**src/rtl/wb_arb_pkg.sv**
```systemverilog
// Shared definitions for the writeback port arbiter.
//   REG_ADDR_W / XLEN : register address and data widths
//   wb_src_e          : source tag reported with each register-file write
//   arb_state_e       : arbiter FSM states
package wb_arb_pkg;
  localparam int REG_ADDR_W = 5;
  localparam int XLEN       = 32;

  typedef enum logic [1:0] {
    WB_SRC_NONE = 2'b00,
    WB_SRC_PIPE = 2'b01,
    WB_SRC_MDU  = 2'b10,
    WB_SRC_HOLD = 2'b11
  } wb_src_e;

  typedef enum logic {
    ST_PIPE = 1'b0,
    ST_HOLD = 1'b1
  } arb_state_e;
endpackage

```
**src/rtl/wb_hold_reg.sv**
```systemverilog
// One-entry rd/data holding register for a displaced pipeline writeback.
//   clk, rst         : clock, synchronous active-high reset (empties entry)
//   load             : capture d_rd/d_data
//   clear            : empty the entry (load wins if both asserted)
//   d_rd, d_data     : entry to capture
//   q_rd, q_data     : held entry
module wb_hold_reg
  import wb_arb_pkg::*;
(
  input  logic                  clk,
  input  logic                  rst,
  input  logic                  load,
  input  logic                  clear,
  input  logic [REG_ADDR_W-1:0] d_rd,
  input  logic [XLEN-1:0]       d_data,
  output logic [REG_ADDR_W-1:0] q_rd,
  output logic [XLEN-1:0]       q_data
);
  always_ff @(posedge clk) begin
    if (rst) begin
      q_rd   <= '0;
      q_data <= '0;
    end else if (load) begin
      q_rd   <= d_rd;
      q_data <= d_data;
    end else if (clear) begin
      q_rd   <= '0;
      q_data <= '0;
    end
  end
endmodule

```
**src/rtl/wb_port_arbiter.sv**
```systemverilog
// Arbitrates the single register-file write port between the in-order
// pipeline writeback and the MDU result. When both want the port, the MDU
// wins and the pipeline entry is parked in a one-entry hold buffer and
// written the following cycle (pipeline stalled for exactly that cycle).
// A wait counter forces an MDU grant after MAX_WAIT consecutive losses.
//   clk_in, rst_in              : clock, synchronous active-high reset
//   pipe_*_in                   : pipeline writeback entry
//   pipe_stall_out              : pipeline holds its writeback inputs (registered)
//   mdu_valid_in/rd/data        : MDU result, held stable until accepted
//   mdu_ready_out               : MDU result accepted this cycle (combinational)
//   rf_wr_en/rd_addr/wr_data_out: register-file write port (registered)
//   wb_src_out                  : source of current write (wb_src_e)
// Optional macro WB_ARB_PERF_EN adds conflict_cnt_out / starve_cnt_out.
module wb_port_arbiter
  import wb_arb_pkg::*;
#(
  parameter int MAX_WAIT = 4
) (
  input  logic                  clk_in,
  input  logic                  rst_in,
  input  logic                  pipe_valid_in,
  input  logic                  pipe_rf_wr_en_in,
  input  logic [REG_ADDR_W-1:0] pipe_rd_in,
  input  logic [XLEN-1:0]       pipe_data_in,
  output logic                  pipe_stall_out,
  input  logic                  mdu_valid_in,
  input  logic [REG_ADDR_W-1:0] mdu_rd_in,
  input  logic [XLEN-1:0]       mdu_data_in,
  output logic                  mdu_ready_out,
  output logic                  rf_wr_en_out,
  output logic [REG_ADDR_W-1:0] rf_rd_addr_out,
  output logic [XLEN-1:0]       rf_wr_data_out,
  output logic [1:0]            wb_src_out
`ifdef WB_ARB_PERF_EN
  ,
  output logic [31:0]           conflict_cnt_out,
  output logic [31:0]           starve_cnt_out
`endif
);
  localparam int WAIT_W = (MAX_WAIT < 1) ? 1 : $clog2(MAX_WAIT + 1);
  localparam logic [WAIT_W-1:0] WAIT_MAX = WAIT_W'(MAX_WAIT);

  arb_state_e            state;
  logic [WAIT_W-1:0]     wait_cnt;
  logic [REG_ADDR_W-1:0] held_rd;
  logic [XLEN-1:0]       held_data;

  logic in_pipe, pipe_wr, rd_match, wait_full, mdu_grant, conflict;

  assign in_pipe   = (state == ST_PIPE);
  assign pipe_wr   = pipe_valid_in & pipe_rf_wr_en_in & in_pipe;
  assign rd_match  = (mdu_rd_in == pipe_rd_in);
  assign wait_full = (wait_cnt == WAIT_MAX);
  // Same-rd forces the older MDU result out first so the younger pipe value
  // is the one left in the register.
  assign mdu_grant = in_pipe & mdu_valid_in & (~pipe_wr | wait_full | rd_match);
  assign conflict  = mdu_grant & pipe_wr;

  assign mdu_ready_out = mdu_grant & ~rst_in;

  wb_hold_reg u_hold (
    .clk    (clk_in),
    .rst    (rst_in),
    .load   (conflict),
    .clear  (~in_pipe),
    .d_rd   (pipe_rd_in),
    .d_data (pipe_data_in),
    .q_rd   (held_rd),
    .q_data (held_data)
  );

  always_ff @(posedge clk_in) begin
    if (rst_in) begin
      state          <= ST_PIPE;
      wait_cnt       <= '0;
      pipe_stall_out <= 1'b0;
      rf_wr_en_out   <= 1'b0;
      rf_rd_addr_out <= '0;
      rf_wr_data_out <= '0;
      wb_src_out     <= WB_SRC_NONE;
    end else begin
      if (mdu_grant || !mdu_valid_in)
        wait_cnt <= '0;
      else if (!wait_full)
        wait_cnt <= wait_cnt + 1'b1;

      // Stall exactly for the cycle spent draining the hold buffer.
      pipe_stall_out <= conflict;

      case (state)
        ST_HOLD: begin
          rf_wr_en_out   <= (held_rd != '0);
          rf_rd_addr_out <= held_rd;
          rf_wr_data_out <= held_data;
          wb_src_out     <= WB_SRC_HOLD;
          state          <= ST_PIPE;
        end
        default: begin
          if (mdu_grant) begin
            rf_wr_en_out   <= (mdu_rd_in != '0);
            rf_rd_addr_out <= mdu_rd_in;
            rf_wr_data_out <= mdu_data_in;
            wb_src_out     <= WB_SRC_MDU;
            state          <= conflict ? ST_HOLD : ST_PIPE;
          end else if (pipe_wr) begin
            rf_wr_en_out   <= (pipe_rd_in != '0);
            rf_rd_addr_out <= pipe_rd_in;
            rf_wr_data_out <= pipe_data_in;
            wb_src_out     <= WB_SRC_PIPE;
            state          <= ST_PIPE;
          end else begin
            rf_wr_en_out   <= 1'b0;
            rf_rd_addr_out <= '0;
            rf_wr_data_out <= '0;
            wb_src_out     <= WB_SRC_NONE;
            state          <= ST_PIPE;
          end
        end
      endcase
    end
  end

`ifdef WB_ARB_PERF_EN
  always_ff @(posedge clk_in) begin
    if (rst_in) begin
      conflict_cnt_out <= '0;
      starve_cnt_out   <= '0;
    end else begin
      if (conflict)
        conflict_cnt_out <= conflict_cnt_out + 32'd1;
      if (mdu_grant && wait_full)
        starve_cnt_out <= starve_cnt_out + 32'd1;
    end
  end
`endif
endmodule

```
**config.mk**
```make
export PLATFORM = asap7
export DESIGN_NAME = wb_port_arbiter
export DESIGN_NICKNAME = d
export VERILOG_FILES = /design/src/rtl/wb_arb_pkg.sv /design/src/rtl/wb_hold_reg.sv /design/src/rtl/wb_port_arbiter.sv
export SDC_FILE = /design/constraint.sdc
export NUM_CORES = 1
export LEC_CHECK = 0
export ABC_AREA = 1
export BUFFER_PORTS_ARGS = -buffer_cell BUFx3_ASAP7_75t_R
export CAP_MARGIN = 0
export CORE_MARGIN = 1.5
export CORE_UTILIZATION = 45
export CORNER = BC
export DETAILED_ROUTE_END_ITERATION = 10
export PLACE_DENSITY_LB_ADDON = 0.15
export SYNTH_ARGS = -nofsm -noshare
export SYNTH_HDL_FRONTEND = slang
export SYNTH_HIERARCHICAL = 1
export SYNTH_MINIMUM_KEEP_SIZE = 0
export SYNTH_SLANG_ARGS = --single-unit
```
**constraint.sdc**
```tcl
# times in ps, capacitances in fF
create_clock -name clk_in -period 310 [get_ports clk_in]
set_input_delay 62 -clock clk_in [delete_from_list [all_inputs] [get_ports clk_in]]
set_output_delay 62 -clock clk_in [all_outputs]
set_load 2 [all_outputs]
```
# Word-level counts from Yosys, hierarchy flattened
# Cells that the tools add are included.
# Widths: inputs -> output; s select.
[totals]
ff_bits = 82
inputBits = 79
out_inout_bits = 42
elab_cells = 49
[classes]
n_addsub = 1
n_eq_ne = 2
n_mux = 17
bitwise = 12
n_reduce_logical = 8
[op_table]
columns = ["op", "count"]
rows = [
  ["$mux 32", 5],
  ["$mux 5", 5],
  ["$reduce_bool 5->1", 3],
  ["$and 1x1->1", 6],
  ["$eq 5x5->1", 1],
  ["$mux 1", 5],
  ["$mux 2", 2],
  ["$not 1->1", 4],
  ["$add 3x1->3 const B", 1],
  ["$eq 3x3->1 const B", 1],
  ["$reduce_or 3->1", 1],
  ["$or 1x1->1", 2],
  ["$reduce_bool 2->1", 1],
  ["$reduce_or 2->1", 1],
  ["$logic_not 1->1", 1],
  ["$logic_or 1x1->1", 1],
]

# Longest topological paths before layout
# Gate-level depths: netlist of the first run.
[depth]
depth_word = 8
mapped_depth = 11
mapped_depth_nobuf = 9

# By module
# Netlist of the first run, hierarchy kept.
[by_module_without_submodules]
columns = ["module", "instances", "cells_each", "area_each_um2", "seq_area_each_um2"]
rows = [
  ["wb_port_arbiter", 1, 345, 41.772, 13.122],
  ["wb_hold_reg", 1, 197, 24.640, 10.789],
]

# Worst setup path before layout of the first run
# OpenSTA, ideal clock, no wires.
[synth_timing]
kind = "input -> register"
start = "in pipe_valid_in"
end = "reg u_hold.q_data[10]"
setup_time_ps = 13.9
arrival_ps = 239.1
t_required_ps = 296.1
path_slack_ps = 57.0
cell_stages = 11
path_buffers = 2
path_cell_list = "AND2x2 > NAND2x1 > NOR2x2 > OAI21x1 > NAND2x2 > BUFx3 > NOR2x1 > NOR2x2 > BUFx6f > NAND2x1 > AOI21x1"
[synth_via]
elab_chain_cells = 8
word_cells_on_any_way = 9
cone_classes = "1 x mux; 7 x bitwise; 1 x reduce/logical"
[synth_rtl]
columns = ["item", "line_no", "source"]
rows = [
  ["start: declaration", "wb_port_arbiter.sv:21", "input logic pipe_valid_in,"],
  ["$and 1x1->1 (*) (2 in series)", "wb_port_arbiter.sv:51", "assign pipe_wr = pipe_valid_in & pipe_rf_wr_en_in & in_pipe;"],
  ["$not 1->1", "wb_port_arbiter.sv:56", "assign mdu_grant = in_pipe & mdu_valid_in & (~pipe_wr | wait_full | rd_match);"],
  ["$or 1x1->1 (2 in series)", "wb_port_arbiter.sv:56", ""],
  ["$and 1x1->1", "wb_port_arbiter.sv:56", ""],
  ["$and 1x1->1 (*)", "wb_port_arbiter.sv:57", "assign conflict = mdu_grant & pipe_wr;"],
  ["via conflict", "wb_port_arbiter.sv:48", "logic in_pipe, pipe_wr, rd_match, wait_full, mdu_grant, conflict;"],
  ["$mux 32 or $reduce_bool 2->1 (tied branches)", "n/a", ""],
  ["end signal: assignment", "wb_hold_reg.sv:25", "q_data <= d_data;"],
  ["end: declaration", "wb_hold_reg.sv:17", "output logic [XLEN-1:0] q_data"],
]
# The timed path passes the listed nets; every way through them passes the cells marked *.
# A chain may end at the register's enable or synchronous reset.

# Final worst setup path of the first run
[layout_timing]
start = "reg state"
end = "out mdu_ready_out"
[layout_via]
elab_chain_cells = 7
word_cells_on_any_way = 8
cone_classes = "8 x bitwise"
[layout_rtl]
columns = ["item", "line_no", "source"]
rows = [
  ["start: declaration", "wb_port_arbiter.sv:43", "arb_state_e state;"],
  ["start signal: assignment", "wb_port_arbiter.sv:104", "state <= conflict ? ST_HOLD : ST_PIPE;"],
  ["$not 1->1 (*)", "wb_port_arbiter.sv:50", "assign in_pipe = (state == ST_PIPE);"],
  ["$and 1x1->1", "wb_port_arbiter.sv:51", ""],
  ["$not 1->1", "wb_port_arbiter.sv:56", ""],
  ["$or 1x1->1 (2 in series)", "wb_port_arbiter.sv:56", ""],
  ["$and 1x1->1 (*)", "wb_port_arbiter.sv:56", ""],
  ["$and 1x1->1 (*)", "wb_port_arbiter.sv:59", "assign mdu_ready_out = mdu_grant & ~rst_in;"],
  ["end: declaration", "wb_port_arbiter.sv:29", "output logic mdu_ready_out,"],
]
# Mark *: on every way between the ends. The rest lies on a longest branch, timed or not.

==> results of run 1 <==
cells in the final DEF, fill, tap and decap left out:
master	n
XOR2x1	2
BUFx2	2
OR5x1	1
XNOR2x1	3
AO21x1	2
DFFHQNx1	82
NOR2x2	4
NAND2x1	106
BUFx3	134
OA21x2	2
OA211x2	1
OAI21x1	2
NOR2x1	6
INVx2	1
NAND2x2	12
AOI21x1	113
BUFx4	9
INVx3	1
AND3x1	39
XOR2x2	3
INVx1	83
NAND3x1	4
OR4x1	2
BUFx6f	1
BUFx4f	4
AND2x2	39
sequential cells by signal (all words and copies together), names as in the netlist:
name            count
pipe_stall_out      1
wait_cnt            3
u_hold/q_rd         5
rf_rd_addr_out      5
u_hold/q_data      32
wb_src_out          2
rf_wr_en_out        1
state               1
rf_wr_data_out     32
power groups by stage:
stage	Clock (mW)	Combinational (mW)	Sequential, mW
2_1_floorplan	0	0.127	0.439
3_3_place_gp	0	0.186	0.440
3_5_place_dp	0	0.187	0.440
4_1_cts	0.251	0.188	0.425
5_1_grt	0.262	0.195	0.425
6_report	0.245	0.186	0.425
cells by family after synthesis:
logic type | count (synthesis)
xor+xnor | 8
compound gates | 120
simple gates | 213
buf+inv | 119
flops | 82
final cells by class:
class	instances	share of cell area [%]
tap	88	3.26
multi-input combinational	341	44.6
clock inverter	1	0.0925
clock buffer	15	1.94
sequential	82	30.3
timing repair buffer	135	15.1
inverter	84	4.68
metal layers:
metal | share of wire [%] | vias to the layer above
M3 | 44 | 245
M2 | 40 | 2349
M7 | 0 | -
M4 | 8.6 | 79
M1 | - | 1895
M5 | 7.2 | 0
M6 | 0 | 0
path summary, 6_finish.rpt:
check                     from           endpoint  slack [ps]  cells after the start
max                      state      mdu_ready_out          19                      6
min               mdu_valid_in        wait_cnt[0]          24                      2
min reg2reg  u_hold/q_data[22]  u_hold/q_data[22]          48                      3
max reg2reg              state  u_hold/q_data[20]          55                      9
==> out/qor.yml, run 1 <==
status: "complete, no violations"
hold_viol: 0
rsz0062_at_grt: "no"
power_leakage_nw: 51.6
clock_latency_ps: 48
hold_buffers: 0
stdcell_count: 746
drt-m2-wl_um: 534
grt-ovfl-total: 0
combPwrFrac_pct: 21.7
worstPathCellList: "NAND2x1 -> NOR2x2 -> OAI21x1 -> NAND2x2 -> NOR2x2 -> BUFx3"
path_delay_family: "simple AND/OR/NAND/NOR gates"
gp_congestion: 0.531
synth_area_leaders: "DFFHQNx1 (36%), AOI21x1 (20%), NAND2x1 (14%), INVx1 (5.5%), AND2x2 (5.1%)"
fmax_mhz: 3440
synth_fa_ha_area_share_pct: 0
dr.pass1.iters: 2
wire_per_inst_um: 1.81
synthXorXnorAreaFrac_pct: 2.04
dp_slack_ps: 52.6
drtIter0Drc: 86
setup_ws_ps: 19.1
grt.total_usage_pct: 7.42
synth_simple_gate_area_share_pct: 30.0
synthTopCellsByCount: "AOI21x1 (113), NAND2x1 (106), INVx1 (83)"
power_switching_mw: 0.245
stdcell_area_um2: 78.8
cts.repair.resized: 0
drc: 0
utilization_pct: 54.8
rows: 44
placed_area_um2: 77.2
h-tree-depth: 3
tns_ps: 0
cp.arrival_ps: 229
die-area_um2: 229
ios: 121
synth_area_um2: 66.4
nNetsFinal: 732
yosysTopAreaCellShare_pct: 36.0
crit_top_cell: "NOR2x2"
initial_utilization_pct: 46.2
synth_compound_area_share_pct: 20.9
place.detailed.hpwl_um: 999
switching_share_pct: 28.7
m3_length_um: 598
cp-end-kind: "output pin"
placed_cells: 730
cp_slowest_cell: "DFFHQNx1"
setup_viol: 0
crit_fanout: 13
syn_nets: 621
start_kind: "flop"
busiest_layer: "M2"
worstMarginPinSlew_ps: 177
irDropWorstVdd_v: 0.00263
period_needed_ps: 291
synthFlopType: "DFFHQNx1"
powerDensity_nw_per_um2: 10900
relSlewSlack_pct: 44.7
post_cts.repair.setup_buffers: 0
skew_ps: 2.85
fp.dieH_um: 15.1
clock_path_buffers: 2
gr-usage-m2_pct: 16.2
total_power_mw: 0.856
wl_m4_um: 116
grt_max_degree: 45
intPower_mw: 0.611
cap_violations: 0
use_m3_pct: 13.7
yosysMostFrequentCell: "AOI21x1"
grt_pass1_wl_um: 2180
num-fill-cells: 788
cts.sinks: 82
synth_comb_area_leader: "simple AND/OR/NAND/NOR gates"
die_w_um: 15.1
regArea_um2: 23.9
routed_wl_um: 1350
ys_seq_elements: 82
via_count: 4568
grt_pass1_vias: 4517
seqPwrFrac_pct: 49.6
multi_input_area_um2: 35.2
ys_warn_count: 33
cts_tree: "built"
p_clk_share_pct: 28.7
port_buffers: 120
critical-path-max-stage-delay_ps: 69
postSynthAreaPerCell_um2: 0.123
cts-root-buf: "BUFx4"
hold_ws_ps: 24.1
timing.final.crit_share_pct: 93.8
hp-class: "in -> reg"
synth_area_leader_cell: "DFFHQNx1"
antenna_cells: 0
drive_above_1_share_pct: 32.4
crit_buf_inv: 1
yosysUniqueCellTypes: 26
coreArea_um2: 144
drtAntennaViolNets: 0
worstSetupPathType: "reg -> out"
clkSlewWorstSetupHoldPaths_ps: 19
viasPerCell: 6.12
synthCells: 542
ys_seq_area_share_pct: 36.0
ys_async_sr_fraction_pct: 0
numCtsBuffers: 9
drv_slew: 0
critical_path_required_ps: 248
area_delta_synth_final_pct: 18.7
grtUsagem4_pct: 2.51
Note: power is estimated with default switching activity, not from simulation.
==> run 2: changes to the inputs <==
- GPL_TIMING_DRIVEN: default -> 0
==> out/qor.yml, run 2 (synthesis results as in run 1) <==
fmax_mhz: 3520  # +2.5%
power_leakage_nw: 54.4  # +5.4%
worstMarginPinSlew_ps: 52.5  # -125 ps
power_switching_mw: 0.258  # +5.3%
worstSetupPathType: "reg -> out"
initial_utilization_pct: 46.2  # unchanged
stdcell_area_um2: 81.6  # +3.5%
hold_buffers: 0  # unchanged
p_clk_share_pct: 32.9  # +4.2 points
die-area_um2: 229  # unchanged
skew_ps: 3.22  # +0.368 ps
num-fill-cells: 843  # +7.0%
seqPwrFrac_pct: 45.8  # -3.8 points
via_count: 4710  # +3.1%
grt_pass1_vias: 4658  # +3.1%
tns_ps: 0  # unchanged
drc: 0  # unchanged
drv_slew: 0  # unchanged
relSlewSlack_pct: 83.6  # +39 points
area_delta_synth_final_pct: 22.8
dr.pass1.iters: 2  # unchanged
place.detailed.hpwl_um: 1100  # +10%
gp_congestion: 0.533  # +0.51%
port_buffers: 120  # unchanged
period_needed_ps: 284  # -7.16 ps
cts-root-buf: "BUFx4"
switching_share_pct: 27.9  # -0.77 points
numCtsBuffers: 9  # unchanged
timing.final.crit_share_pct: 91.5  # -2.3 points
grt.total_usage_pct: 7.93  # +0.51 points
drtAntennaViolNets: 0  # unchanged
clock_latency_ps: 49  # about the same
rows: 44  # unchanged
nNetsFinal: 752  # +2.7%
antenna_cells: 0  # unchanged
clock_path_buffers: 2  # unchanged
top_regs: "rf_wr_data_out x32, u_hold/q_data x32"
routed_wl_um: 1440  # +7.1%
stdcell_count: 766  # +2.7%
wire_per_inst_um: 1.88  # +4.3%
cap_violations: 0  # unchanged
irDropWorstVdd_v: 0.00295  # +12%
post_cts.repair.setup_buffers: 0  # unchanged
r2r_cells: 11  # +2
cts_tree: "built"
regArea_um2: 23.9  # unchanged
worstHoldPathCells: 2  # unchanged
die_w_um: 15.1  # unchanged
ios: 121  # unchanged
r2r_slack_ps: 45  # -9 ps
r2r-end: "u_hold/q_data[28]"
hp-class: "in -> reg"
mostFrequentLayoutCell: "BUFx3"
fp.dieH_um: 15.1  # unchanged
h-tree-depth: 3  # unchanged
placed_cells: 750  # +2.7%
startpoint: "wait_cnt[0]"
setup_viol: 0  # unchanged
powerDensity_nw_per_um2: 11400  # +4.5%
cts.sinks: 82  # unchanged
clkSlewWorstSetupHoldPaths_ps: 19  # about the same
drive_above_1_share_pct: 34.4  # +2.0 points
coreArea_um2: 144  # unchanged
hold_end: "wait_cnt[0]"
multi_input_area_um2: 35.2  # unchanged
drtIter0Drc: 42  # -51%
final_cell_mix: "BUFx3 (121), AOI21x1 (113), NAND2x1 (106)"
start_kind: "flop"
rsz0062_at_grt: "no"
grt_max_degree: 14  # -69%
cts.repair.resized: 0  # unchanged
total_power_mw: 0.926  # +8.2%
intPower_mw: 0.668  # +9.3%
viasPerCell: 6.15  # +0.42%
grt_pass1_wl_um: 2300  # +5.9%
cp-end-kind: "output pin"
critical_path_required_ps: 248  # about the same
grt-ovfl-total: 0  # unchanged
cp.arrival_ps: 222  # -7 ps
hold_viol: 0  # unchanged
combPwrFrac_pct: 21.3  # -0.4 points
placed_area_um2: 79.5  # +2.9%
worstHoldStart: "mdu_valid_in"
status: "complete, no violations"
crit_fanout: 10  # -3
worstReg2RegStart: "wait_cnt[0]"
==> run 2: cell types whose count changed in the layout (fill, tap and decap cells not counted), sizes merged <==
cell	change
BUF	+19
INV	+1
==> run 2: layout make-up <==
type                       instances  share of cell area [%]
inverter                          84                    4.52
clock inverter                     2                   0.179
clock buffer                      14                    2.38
multi-input combinational        341                    43.1
tap                               88                    3.15
buffer                            35                    4.45
sequential                        82                    29.3
timing repair buffer             120                    12.9
==> run 2: metal layers <==
layer	up-vias	wire, µm	GRT usage [%]
M1	1936	-	-
M2	2444	562	17.3
M3	254	660	15.2
M4	76	135	3.02
M5	0	85	3.36
M6	0	0	0
M7	-	0	0
==> run 2: worst max path at each step <==
stage	to	slack (ps)	cells after the start
floorplan	u_hold/q_data[10]	57	11
global placement	u_hold/q_data[28]	28	12
detailed placement	u_hold/q_data[28]	25	12
CTS	mdu_ready_out	25	8
global route	mdu_ready_out	15	8
finish	mdu_ready_out	26	8
==> run 2: stage by stage <==
step / setup slack, ps / utilization, % / hold WS (ps)
2_1_floorplan: 57.0 / - / 45.9
3_3_place_gp: 28.3 / 55.3 / 46.9
3_5_place_dp: 25.1 / 55.3 / 47.0
4_1_cts: 24.9 / 56.8 / 21.3
5_1_grt: 15.3 / 56.8 / 19.6
6_report: 26.2 / 56.8 / 22.6
==> run 2: power by group through the flow <==
stage	Sequential, mW	Combinational (mW)	Clock, mW
6_report	0.424	0.197	0.305
5_1_grt	0.424	0.206	0.320
2_1_floorplan	0.439	0.127	0
3_5_place_dp	0.439	0.198	0
3_3_place_gp	0.439	0.197	0
4_1_cts	0.424	0.199	0.309
==> run 2: critical path, stage by stage, from the launching register on <==
cell and delay [ps]:
DFFHQNx1 49, NAND2x2 18, NOR2x1 13, NOR2x2 12
OAI21x1 18, NAND2x2 15, BUFx12f 18, NOR2x2 8
BUFx3 17
==> run 3: changes to the inputs <==
- RECOVER_POWER: default -> 50
==> out/qor.yml, run 3 (synthesis results as in run 1) <==
grt.total_usage_pct: 7.93  # unchanged
use_m3_pct: 15.2  # unchanged
hold_end: "wait_cnt[0]"
irDropWorstVdd_v: 0.00295  # -0.10%
clock_latency_ps: 49  # about the same
fp.dieH_um: 15.1  # unchanged
worstSetupPathType: "reg -> out"
grt_pass1_wl_um: 2300  # unchanged
grt-ovfl-total: 0  # unchanged
crit_fanout: 10  # unchanged
period_needed_ps: 283  # -0.480 ps
stdcell_area_um2: 80.9  # -0.75%
port_buffers: 120  # unchanged
viasPerCell: 6.14  # -0.13%
startpoint: "wait_cnt[0]"
cts_tree: "built"
r2r_cells: 11  # unchanged
drive_above_1_share_pct: 34.4  # unchanged
top_regs: "rf_wr_data_out x32, u_hold/q_data x32"
die_w_um: 15.1  # unchanged
powerDensity_nw_per_um2: 11400  # +0.24%
fmax_mhz: 3530  # +0.17%
setup_viol: 0  # unchanged
hp-class: "in -> reg"
drtAntennaViolNets: 0  # unchanged
total_power_mw: 0.921  # -0.51%
place.detailed.hpwl_um: 1100  # unchanged
dr.pass1.iters: 2  # unchanged
antenna_cells: 0  # unchanged
drtIter0Drc: 48  # +14%
cap_violations: 0  # unchanged
cp.arrival_ps: 221  # about the same
worstReg2RegStart: "wait_cnt[0]"
dp_slack_ps: 25.1  # unchanged
m3_length_um: 659  # -0.15%
drt-m2-wl_um: 571  # +1.6%
gp_congestion: 0.533  # unchanged
utilization_pct: 56.3  # -0.43 points
hold_viol: 0  # unchanged
ios: 121  # unchanged
die-area_um2: 229  # unchanged
worstHoldPathCells: 2  # unchanged
timing.final.crit_share_pct: 91.4  # -0.15 points
relSlewSlack_pct: 84.0  # +0.39 points
final_cell_mix: "AOI21x1 (113), NAND2x1 (106), INVx1 (83)"
nNetsFinal: 752  # unchanged
gr-usage-m2_pct: 17.3  # unchanged
power_leakage_nw: 53.2  # -2.1%
tns_ps: 0  # unchanged
mostFrequentLayoutCell: "AOI21x1"
r2r_slack_ps: 36  # -9 ps
grt_pass1_vias: 4658  # unchanged
cp_slowest_cell: "DFFHQNx1"
post_cts.repair.setup_buffers: 0  # unchanged
coreArea_um2: 144  # unchanged
status: "complete, no violations"
worstPathCellList: "NAND2x2 -> NOR2x1 -> NOR2x2 -> OAI21x1 -> NAND2x2 -> BUFx12f -> NOR2x2 -> BUFx3"
area_delta_synth_final_pct: 21.9
h-tree-depth: 3  # unchanged
worstMarginPinSlew_ps: 51.3  # -1.24 ps
via_count: 4704  # -0.13%
cts-root-buf: "BUFx4"
initial_utilization_pct: 46.2  # unchanged
hold_buffers: 0  # unchanged
r2r-end: "u_hold/q_data[28]"
critical-path-max-stage-delay_ps: 49  # about the same
cp-end-kind: "output pin"
skew_ps: 3.20  # -0.0194 ps
numCtsBuffers: 9  # unchanged
cts.repair.resized: 0  # unchanged
wl_m4_um: 130  # -3.7%
drv_slew: 0  # unchanged
busiest_layer: "M2"
placed_area_um2: 79.5  # unchanged
cts.sinks: 82  # unchanged
routed_wl_um: 1450  # +0.42%
wire_per_inst_um: 1.89  # +0.42%
drc: 0  # unchanged
setup_ws_ps: 26.7  # +0.480 ps
grt_max_degree: 14  # unchanged
start_kind: "flop"
clock_path_buffers: 2  # unchanged
clkSlewWorstSetupHoldPaths_ps: 19  # about the same
rows: 44  # unchanged
rsz0062_at_grt: "no"
worstHoldStart: "mdu_valid_in"
grtUsagem4_pct: 3.02  # unchanged
critical_path_required_ps: 248  # about the same
-- run 3: cell types whose count changed in the layout (fill, tap and decap cells not counted) --
| cell | before | now |
|---|---|---|
| BUFx2 | 23 | 65 |
| BUFx3 | 121 | 79 |
-- run 3: final cells by class --
type	instances	area (µm²)
flip-flops and latches	82	23.9
fillers	860	62.8
inverters	84	3.69
clock inverters	2	0.146
repair buffers	120	9.90
plain buffers	35	3.62
clock buffers	14	1.94
multi-input cells	341	35.2
well taps	88	2.57
-- run 3: stage by stage --
step / instances / hold slack, ps
2_1_floorplan: 542 / 45.9
4_1_cts: 766 / 21.3
5_1_grt: 766 / 19.6
6_report: 766 / 22.6
3_3_place_gp: 750 / 46.9
3_5_place_dp: 750 / 47.0
-- run 3: worst max path at each step --
stage	endpoint	slack [ps]
floorplan	u_hold/q_data[10]	57
global placement	u_hold/q_data[28]	28
detailed placement	u_hold/q_data[28]	25
CTS	mdu_ready_out	25
global route	mdu_ready_out	16
finish	mdu_ready_out	27
-- run 3: critical path: cells and delay by family, from the launching register on --
family,cells,cell delay [ps]
AO/OA/AOI/OAI,1,18
buffers and inverters,2,35
AND/OR/NAND/NOR,5,67
flip-flops,1,49
-- run 3: routing by layer --
metal / up-vias / share of wire (%)
M7: - / 0
M6: 0 / 0
M5: 0 / 6.0
M4: 76 / 9.0
M3: 242 / 45
M2: 2450 / 39
M1: 1936 / -
-- run 3: where the power goes --
part           switching (mW)  internal (mW)  total [mW]
combinational           0.108         0.0846       0.192
sequential            0.00523          0.419       0.424
clock                   0.145          0.160       0.305
